[config.mk]
export PLATFORM = asap7
export DESIGN_NAME = uart_tx_cfg
export DESIGN_NICKNAME = d
export VERILOG_FILES = /design/src/rtl/uart_tx_cfg.sv
export SDC_FILE = /design/constraint.sdc
export NUM_CORES = 1
export LEC_CHECK = 0
export BUFFER_PORTS_ARGS = -buffer_cell BUFx4_ASAP7_75t_R
export CAP_MARGIN = 10
export CORE_ASPECT_RATIO = 2
export CORE_UTILIZATION = 55
export CORNER = TC
export CTS_BUF_LIST = BUFx2_ASAP7_75t_R
export CTS_CLUSTER_SIZE = 25
export DETAILED_ROUTE_END_ITERATION = 8
export PLACE_DENSITY = 0.76
export SLEW_MARGIN = 30
export SYNTH_ARGS = -nofsm -noshare
export SYNTH_HDL_FRONTEND = slang
export SYNTH_SLANG_ARGS = --single-unit
[constraint.sdc]
# times in ps, capacitances in fF
create_clock -name clk -period 465 [get_ports clk]
set_input_delay 0 -clock clk [delete_from_list [all_inputs] [get_ports clk]]
set_output_delay 0 -clock clk [all_outputs]
set_load 10 [all_outputs]
[src/rtl/uart_tx_cfg.sv]
// Configurable UART transmitter: 5-8 data bits, none/even/odd parity, 1 or 2 stop bits.
// Define UART_TX_CFG_FIFO_EN for a FIFO_DEPTH-entry input FIFO; otherwise one holding register.
module uart_tx_cfg #(
    parameter int unsigned NB_DATA_MAX = 8,
    parameter int unsigned S_TICK      = 16,
    parameter int unsigned FIFO_DEPTH  = 4
) (
    input  logic                   clk,
    input  logic                   reset,
    input  logic                   s_tick,
    input  logic                   in_valid,
    output logic                   in_ready,
    input  logic [NB_DATA_MAX-1:0] in_data,
    input  logic [1:0]             cfg_nbits,
    input  logic [1:0]             cfg_parity,
    input  logic                   cfg_stop2,
    output logic                   tx_serial,
    output logic                   tx_busy,
    output logic                   tx_done_tick
);

    localparam int unsigned TW = $clog2(2 * S_TICK);
    localparam logic [TW-1:0] TickLast  = TW'(S_TICK - 1);
    localparam logic [TW-1:0] TickLast2 = TW'(2 * S_TICK - 1);

    if (NB_DATA_MAX < 5 || NB_DATA_MAX > 8 || FIFO_DEPTH < 2 ||
        (FIFO_DEPTH & (FIFO_DEPTH - 1)) != 0) begin : g_param_check
        $error("uart_tx_cfg: illegal NB_DATA_MAX or FIFO_DEPTH");
    end

    typedef enum logic [2:0] {StIdle, StStart, StData, StParity, StStop} state_e;

    logic                   buf_empty;
    logic                   buf_full;
    logic                   buf_push;
    logic                   buf_pop;
    logic [NB_DATA_MAX-1:0] buf_head;

    assign in_ready = !buf_full;
    assign buf_push = in_valid && !buf_full;

`ifdef UART_TX_CFG_FIFO_EN
    localparam int unsigned AW = $clog2(FIFO_DEPTH);

    logic [NB_DATA_MAX-1:0] mem_q [FIFO_DEPTH];
    logic [NB_DATA_MAX-1:0] mem_d [FIFO_DEPTH];
    logic [AW:0]            wr_ptr_q, wr_ptr_d;
    logic [AW:0]            rd_ptr_q, rd_ptr_d;

    // Pointers carry one extra wrap bit to tell full from empty.
    assign buf_empty = (wr_ptr_q == rd_ptr_q);
    assign buf_full  = (wr_ptr_q[AW] != rd_ptr_q[AW]) &&
                       (wr_ptr_q[AW-1:0] == rd_ptr_q[AW-1:0]);
    assign buf_head  = mem_q[rd_ptr_q[AW-1:0]];

    always_comb begin
        mem_d    = mem_q;
        wr_ptr_d = wr_ptr_q + (AW+1)'(buf_push);
        rd_ptr_d = rd_ptr_q + (AW+1)'(buf_pop);
        if (buf_push) begin
            mem_d[wr_ptr_q[AW-1:0]] = in_data;
        end
    end

    always_ff @(posedge clk) begin
        if (reset) begin
            wr_ptr_q <= '0;
            rd_ptr_q <= '0;
        end else begin
            wr_ptr_q <= wr_ptr_d;
            rd_ptr_q <= rd_ptr_d;
        end
    end

    always_ff @(posedge clk) begin
        mem_q <= mem_d;
    end
`else
    logic                   hold_valid_q, hold_valid_d;
    logic [NB_DATA_MAX-1:0] hold_q, hold_d;

    assign buf_empty = !hold_valid_q;
    assign buf_full  = hold_valid_q;
    assign buf_head  = hold_q;

    always_comb begin
        hold_valid_d = hold_valid_q;
        hold_d       = hold_q;
        if (buf_pop) begin
            hold_valid_d = 1'b0;
        end
        if (buf_push) begin
            hold_valid_d = 1'b1;
            hold_d       = in_data;
        end
    end

    always_ff @(posedge clk) begin
        if (reset) begin
            hold_valid_q <= 1'b0;
            hold_q       <= '0;
        end else begin
            hold_valid_q <= hold_valid_d;
            hold_q       <= hold_d;
        end
    end
`endif

    state_e          state_q, state_d;
    logic [TW-1:0]   tick_q, tick_d;
    logic [2:0]      bit_q, bit_d;
    logic [7:0]      data_q, data_d;
    logic [1:0]      nbits_q, nbits_d;
    logic [1:0]      par_q, par_d;
    logic            stop2_q, stop2_d;
    logic            acc_q, acc_d;
    logic            tx_q, tx_d;
    logic            done_q, done_d;

    logic            tick_hit;
    logic            stop_hit;
    logic            par_en;
    logic            par_bit;
    logic [2:0]      bit_last;

    assign tick_hit = s_tick && (tick_q == TickLast);
    assign stop_hit = s_tick && (tick_q == (stop2_q ? TickLast2 : TickLast));
    assign par_en   = (par_q == 2'b01) || (par_q == 2'b10);
    assign bit_last = {1'b0, nbits_q} + 3'd4;
    // Even parity repeats the running XOR; odd parity inverts it.
    assign par_bit  = (par_q == 2'b01) ? (acc_q ^ data_q[0]) : ~(acc_q ^ data_q[0]);

    always_comb begin
        state_d = state_q;
        tick_d  = tick_q;
        bit_d   = bit_q;
        data_d  = data_q;
        nbits_d = nbits_q;
        par_d   = par_q;
        stop2_d = stop2_q;
        acc_d   = acc_q;
        tx_d    = tx_q;
        done_d  = 1'b0;
        buf_pop = 1'b0;

        if (state_q != StIdle && s_tick) begin
            tick_d = tick_q + TW'(1);
        end

        unique case (state_q)
            StIdle: begin
                tx_d   = 1'b1;
                tick_d = '0;
                if (!buf_empty) begin
                    buf_pop = 1'b1;
                    state_d = StStart;
                    tx_d    = 1'b0;
                end
            end
            StStart: begin
                if (tick_hit) begin
                    state_d = StData;
                    tick_d  = '0;
                    bit_d   = '0;
                    acc_d   = 1'b0;
                    tx_d    = data_q[0];
                end
            end
            StData: begin
                if (tick_hit) begin
                    tick_d = '0;
                    acc_d  = acc_q ^ data_q[0];
                    if (bit_q == bit_last) begin
                        if (par_en) begin
                            state_d = StParity;
                            tx_d    = par_bit;
                        end else begin
                            state_d = StStop;
                            tx_d    = 1'b1;
                        end
                    end else begin
                        bit_d  = bit_q + 3'd1;
                        data_d = data_q >> 1;
                        tx_d   = data_q[1];
                    end
                end
            end
            StParity: begin
                if (tick_hit) begin
                    state_d = StStop;
                    tick_d  = '0;
                    tx_d    = 1'b1;
                end
            end
            StStop: begin
                if (stop_hit) begin
                    done_d = 1'b1;
                    tick_d = '0;
                    if (!buf_empty) begin
                        buf_pop = 1'b1;
                        state_d = StStart;
                        tx_d    = 1'b0;
                    end else begin
                        state_d = StIdle;
                        tx_d    = 1'b1;
                    end
                end
            end
            default: begin
                state_d = StIdle;
                tx_d    = 1'b1;
            end
        endcase

        // Frame configuration is captured only when a byte leaves the buffer.
        if (buf_pop) begin
            data_d  = 8'(buf_head);
            nbits_d = cfg_nbits;
            par_d   = cfg_parity;
            stop2_d = cfg_stop2;
        end
    end

    always_ff @(posedge clk) begin
        if (reset) begin
            state_q <= StIdle;
            tick_q  <= '0;
            bit_q   <= '0;
            data_q  <= '0;
            nbits_q <= '0;
            par_q   <= '0;
            stop2_q <= 1'b0;
            acc_q   <= 1'b0;
            tx_q    <= 1'b1;
            done_q  <= 1'b0;
        end else begin
            state_q <= state_d;
            tick_q  <= tick_d;
            bit_q   <= bit_d;
            data_q  <= data_d;
            nbits_q <= nbits_d;
            par_q   <= par_d;
            stop2_q <= stop2_d;
            acc_q   <= acc_d;
            tx_q    <= tx_d;
            done_q  <= done_d;
        end
    end

    assign tx_serial    = tx_q;
    assign tx_busy      = (state_q != StIdle);
    assign tx_done_tick = done_q;

endmodule

==> results of run 1 <==
## metal layers
layer	wire length [µm]	vias up	track usage (%)
M3	314	71	19.02
M5	27	0	3.763
M1	-	851	-
M2	165	1089	12.47
M6	0	0	0
M4	24	21	1.935
M7	0	-	0
## synth_stat cells (7+ instances only)
| library cell | count |
|---|---|
| AND2x2 | 8 |
| AND3x1 | 11 |
| AO21x1 | 8 |
| AO32x1 | 7 |
| DFFHQNx1 | 36 |
| INVx1 | 21 |
| NAND2x1 | 30 |
| NOR2x1 | 14 |
| OA211x2 | 18 |
| OA21x2 | 7 |
| OR2x4 | 7 |
| OR3x1 | 10 |
## power by group through the flow
| stage | logic [mW] | registers, mW | clock network (mW) |
|---|---|---|---|
| 3_5_place_dp | 0.110 | 0.128 | 0 |
| 2_1_floorplan | 0.0973 | 0.125 | 0 |
| 5_1_grt | 0.119 | 0.124 | 0.0488 |
| 4_1_cts | 0.114 | 0.123 | 0.0465 |
| 3_3_place_gp | 0.110 | 0.128 | 0 |
| 6_report | 0.115 | 0.123 | 0.0461 |
## state kept, by name (all words and copies together) (netlist names)
register	flops
acc_q	1
bit_q	3
buf_full	1
buf_head	8
data_q	8
nbits_q	2
par_q	2
state_q	3
stop2_q	1
tick_q	5
tx_done_tick	1
tx_serial	1
## worst register-to-register path, stage delays in order (launching register included)
cell and delay, ps:
DFFHQNx1 74, XOR2x2 37, OR3x1 53, NAND3x2 61, OR2x4 46, AO32x1 24
## through the flow
step / hold slack, ps / setup WS, ps / total power, mW / util (%)
2_1_floorplan: 15.05 / 188.1 / 0.2222 / -
3_3_place_gp: 38.49 / 164.2 / 0.2371 / 62.91
3_5_place_dp: 38.09 / 161.4 / 0.2373 / 62.91
4_1_cts: 4.703 / 159.6 / 0.2842 / 68.34
5_1_grt: 3.656 / 149.5 / 0.2924 / 68.34
6_report: 5.893 / 158.2 / 0.2842 / 68.34
## cells by family after synthesis
family | share of synthesized area, %
flops | 36.33
compound gates | 20.48
buf+inv | 7.518
simple gates | 31.23
xor+xnor | 4.440
## final timing paths
check                             start                      to  slack (ps)
hold / removal            cfg_parity[0]   par_q[0]$_SDFFE_PP0P_           6
setup reg to reg  bit_q[0]$_SDFFE_PP0P_  data_q[6]$_SDFFE_PP0P_         158
hold reg to reg   bit_q[2]$_SDFFE_PP0P_   bit_q[2]$_SDFFE_PP0P_          65
setup / recovery  bit_q[0]$_SDFFE_PP0P_  data_q[6]$_SDFFE_PP0P_         158
## cells in the final DEF, fill, tap and decap left out
master | netlist | routed
AND2x2 | 8 | 8
AND3x1 | 11 | 11
AND4x1 | 1 | 1
AND4x2 | 1 | 1
AND5x1 | 2 | 2
AND5x2 | 1 | 1
AO21x1 | 8 | 8
AO22x1 | 2 | 2
AO32x1 | 7 | 7
AOI211x1 | 1 | 1
AOI21x1 | 2 | 2
BUFx2 | 6 | 37
BUFx4 | 0 | 20
DFFHQNx1 | 36 | 36
INVx1 | 21 | 21
INVx2 | 1 | 2
NAND2x1 | 30 | 30
NAND3x1 | 1 | 1
NAND3x2 | 1 | 1
NOR2x1 | 14 | 14
NOR3x1 | 1 | 1
OA211x2 | 18 | 18
OA21x2 | 7 | 7
OA31x2 | 1 | 1
OAI21x1 | 6 | 6
OR2x2 | 4 | 4
OR2x4 | 7 | 7
OR3x1 | 10 | 10
OR5x1 | 1 | 1
XNOR2x2 | 5 | 5
XOR2x2 | 3 | 3
## final cells by class
| type | instances | area (µm²) | area share [%] |
|---|---|---|---|
| inverter | 22 | 0.9769 | 2.819 |
| timing repair buffer | 50 | 4.228 | 12.20 |
| clock buffer | 7 | 0.5103 | 1.472 |
| clock inverter | 1 | 0.05832 | 0.1683 |
| sequential | 36 | 10.50 | 30.29 |
| tap | 74 | 2.158 | 6.226 |
| multi-input combinational | 153 | 16.23 | 46.82 |
==> flow_summary.toml, run 1 <==
[outcome]
status = "complete, no violations"

[logic_synthesis]
netlist_area_um2 = 28.90
synthCells = 223
yosysUniqueCellTypes = 33
synth-seq-cells = 36
synth.top_cells.by_area = "DFFHQNx1 36%, NAND2x1 9.1%, OA211x2 7.3%, NOR2x1 4.2%, AND3x1 3.3%"
yosys.area.top_type = "DFFHQNx1"
ys_seq_area_share_pct = 36.33
ys_warn_count = 1
synth_ff_type = "DFFHQNx1"
ys_async_sr_fraction_pct = 0
yosysTopAreaCellShare_pct = 36.33
syn_area_per_cell_um2 = 0.1296
syn_nets = 240

[critical_path]
cp.depth = 5
worstSetupPathType = "flip-flop to flip-flop"
rr_worst_depth = 5
cpMaxStageDelayCell = "DFFHQNx1"
cp.arrival_ps = 347
crit_family = "simple AND/OR/NAND/NOR gates"
cp_max_fo = 17
worstSetupStartpointType = "flip-flop"
crit_chain = "XOR2x2 > OR3x1 > NAND3x2 > OR2x4 > AO32x1"
cp-end-kind = "flip-flop"
max_stage_delay_ps = 74
crit_required_ps = 505
worst-path-buf-inv = 0

[place]
port-buffer-count = 20
place.detailed.hpwl_um = 378.8
placed_cell_area_um2 = 31.90
globalplace.congestion = 0.5304
dp.cells = 305

[floorplanning]
start_util_pct = 56.99
die_y_um = 12.25
die_x_um = 7.125
io_pins = 21
coreArea_um2 = 50.71
die_area_um2 = 87.28
num_rows = 37

[clocking]
cts_tree = "built"
clock-sinks = 36
h-tree-depth = 2
clockBufferDepth = 2
hold_buffers = 30
postCtsSetupRepairBufs = 0
clkLatencyLatePin_ps = 52
cts.repair.resized = 0
path_clk_slew_ps = 33
numCtsBuffers = 5
cts_root_buffer = "BUFx2"

[cells_and_area]
fill_cells = 274
fin_cells = 343
area_growth_pct = 19.93
nets = 285
drive_gt1_share_pct = 42.75
final_area_um2 = 34.66
antenna_cells = 0

[global_routing]
grt-ovfl-total = 0
grt_pass1_wl_um = 881
grt_usage_pct = 7.830
grt_start_max_net_pins = 24
grt_pass1_vias = 2103

[worst_hold_path]
hold_path_depth = 3
hp-class = "input pin to flip-flop"

[timing]
slew_viol_final = 0
finalHoldViolations = 0
worst_pin_slew_ps = 144.7
fin_worst_skew_ps = 4.171
setup_violations = 0
max_freq_mhz = 3260
fin_crit_sh_pct = 65.97
fin_crit_ps = 306.8
slew_headroom_pct = 54.79
fin_tns_setup_ps = 0
rsz0062_at_grt = "false"

[run]
maxCapViolations = 0

[pwr]
swShare_pct = 37.02
p_leak_nw = 30.40
p_int_mw = 0.1790
pwr-share-comb_pct = 40.3
vdd_drop_max_v = 0.003339
seqPwrFrac_pct = 43.5
switchingPower_mw = 0.1052
clkPwrFrac_pct = 16.2
powerDensity_mw_per_mm2 = 8201

[detailed_routing]
wirelength_um = 532
vias = 2032
final_antenna_net_count = 0
drt-initial-drc-count = 44
vias_per_cell = 5.924
remaining_drc_errors = 0
wl_per_cell_um = 1.551
drt_first_pass_iters = 3
Note: power is estimated with default switching activity, not from simulation.
==> inputs of run 2 (changes only) <==
==> constraint.sdc (replaced) <==
# times in ps, capacitances in fF
create_clock -name clk -period 320 [get_ports clk]
set_input_delay 0 -clock clk [delete_from_list [all_inputs] [get_ports clk]]
set_output_delay 0 -clock clk [all_outputs]
set_load 10 [all_outputs]
==> run 2 against run 1 <==
  * Clock-buffer cell count is 1 lower
  * Maximum frequency grew 10%
  * Highest routed layer unchanged
  * Sequential share of layout area shrank 0.72 points
==> flow_summary.toml, run 2 (same netlist as run 1, synthesis figures left out) <==
[clocking]
cts_root_buffer = "BUFx2"
h-tree-depth = 2
clkLatencyLatePin_ps = 56
clock-sinks = 36
cts.repair.resized = 0
numCtsBuffers = 5
path_clk_slew_ps = 40
clockBufferDepth = 2
cts_tree = "built"

[pwr]
vdd_drop_max_v = 0.004779
powerDensity_mw_per_mm2 = 11990
power_mw = 0.4256
p_leak_nw = 32.03

[floorplanning]
die_x_um = 7.125
coreArea_um2 = 50.71
die_area_um2 = 87.28
io_pins = 21
start_util_pct = 56.99
num_rows = 37
die_y_um = 12.25

[detailed_routing]
drt_first_pass_iters = 2
vias_per_cell = 5.872
wirelength_um = 548
remaining_drc_errors = 0
wl_per_cell_um = 1.557
vias = 2067
final_antenna_net_count = 0
drt-initial-drc-count = 54

[cells_and_area]
nets = 294
layout_common_cells = "36 x DFFHQNx1, 36 x BUFx2, 30 x NAND2x1, 21 x INVx1, 20 x BUFx4"
multiInputGateArea_um2 = 16.23
final_area_um2 = 35.50
drive_gt1_share_pct = 44.60
final_util_pct = 70.01
area_growth_pct = 22.85
seq_area_um2 = 10.50
fill_cells = 268
antenna_cells = 0

[timing]
max_freq_mhz = 3590
fin_crit_sh_pct = 87.04
finalHoldViolations = 0
fin_tns_setup_ps = 0
worst_pin_slew_ps = 144.0
fin_crit_ps = 278.5
setup_violations = 0
slew_viol_final = 0
rsz0062_at_grt = "false"
fin_worst_skew_ps = 6.523
timing.hold.ws_ps = 2.820
slew_headroom_pct = 54.99

[global_routing]
grt_pass1_wl_um = 896
grt_start_max_net_pins = 18
grt_pass1_vias = 2087
grt_usage_pct = 8.151
grt-ovfl-total = 0

[critical_path]
r2r-start = "bit_q[1]$_SDFFE_PP0P_"
cp.arrival_ps = 322
rr_worst_depth = 5
rrSetupSlack_ps = 41
worstSetupStartpointType = "flip-flop"
crit_required_ps = 363
cp_max_fo = 17
worstSetupPathType = "flip-flop to flip-flop"
cp-end-kind = "flip-flop"
r2r-end = "data_q[5]$_SDFFE_PP0P_"

[place]
placed_cell_area_um2 = 32.69
place.detailed.hpwl_um = 404.1
port-buffer-count = 20
globalplace.congestion = 0.5059

[worst_hold_path]
hold_path_end = "data_q[6]$_SDFFE_PP0P_"
hp-class = "input pin to flip-flop"
hold_path_depth = 4
holdCritStartpoint = "reset"

[run]
maxCapViolations = 0

[outcome]
status = "complete, no violations"
[run 2: cell count changes in the layout (fill, tap and decap cells not counted), sizes merged]
cell,delta
INV,+1
BUF,+8
[run 2: what timing repair did]
| action | in CTS | in global routing |
|---|---|---|
| hold buffers | 30 | 0 |
| setup buffers | 0 | 0 |
| endpoints found under the hold margin | 25 | 0 |
| setup endpoints to repair | 0 | 0 |
[run 2: routing by layer]
layer	vias to the layer above	track usage, %	wire length, µm
M4	21	1.935	27
M1	869	-	-
M3	82	20.37	333
M7	-	0	0
M6	0	0	0
M5	0	3.857	24
M2	1095	12.39	163
[run 2: how the worst max path moves through the flow]
stage	from	to	slack, ps
finish	bit_q[1]$_SDFFE_PP0P_	data_q[5]$_SDFFE_PP0P_	41
global route	bit_q[1]$_SDFFE_PP0P_	data_q[6]$_SDFFE_PP0P_	33
CTS	bit_q[1]$_SDFFE_PP0P_	data_q[5]$_SDFFE_PP0P_	40
detailed placement	bit_q[1]$_SDFFE_PP0P_	data_q[5]$_SDFFE_PP0P_	43
global placement	bit_q[1]$_SDFFE_PP0P_	data_q[5]$_SDFFE_PP0P_	46
floorplan	buf_full$_SDFFE_PP0P_	stop2_q$_SDFFE_PP0P_	43
[run 2: metrics by stage]
step / setup slack [ps] / instances
floorplan: 43.11 / 223
global placement: 46.38 / 314
detailed placement: 42.54 / 314
CTS: 39.75 / 352
global route: 33.27 / 352
finish: 41.48 / 352
[run 2: cell type report]
cell class / count / share of cell area, %
inverters: 22 / 2.752
flip-flops and latches: 36 / 29.57
clock inverters: 2 / 0.5339
clock buffers: 6 / 1.232
repair buffers: 59 / 14.13
well taps: 74 / 6.078
multi-input cells: 153 / 45.71
[run 2: worst max-delay path: stages (launching register included)]
cell      delay [ps]
DFFHQNx1          73
XOR2x2            36
OR3x1             39
NAND3x2           49
OR2x4             43
AO32x1            24
[run 2: report_power, final]
part           internal (mW)  switching [mW]  total [mW]
logic                 0.0841          0.0965       0.181
clock network         0.0225          0.0492      0.0717
registers              0.160          0.0136       0.173
total                  0.266           0.159       0.426
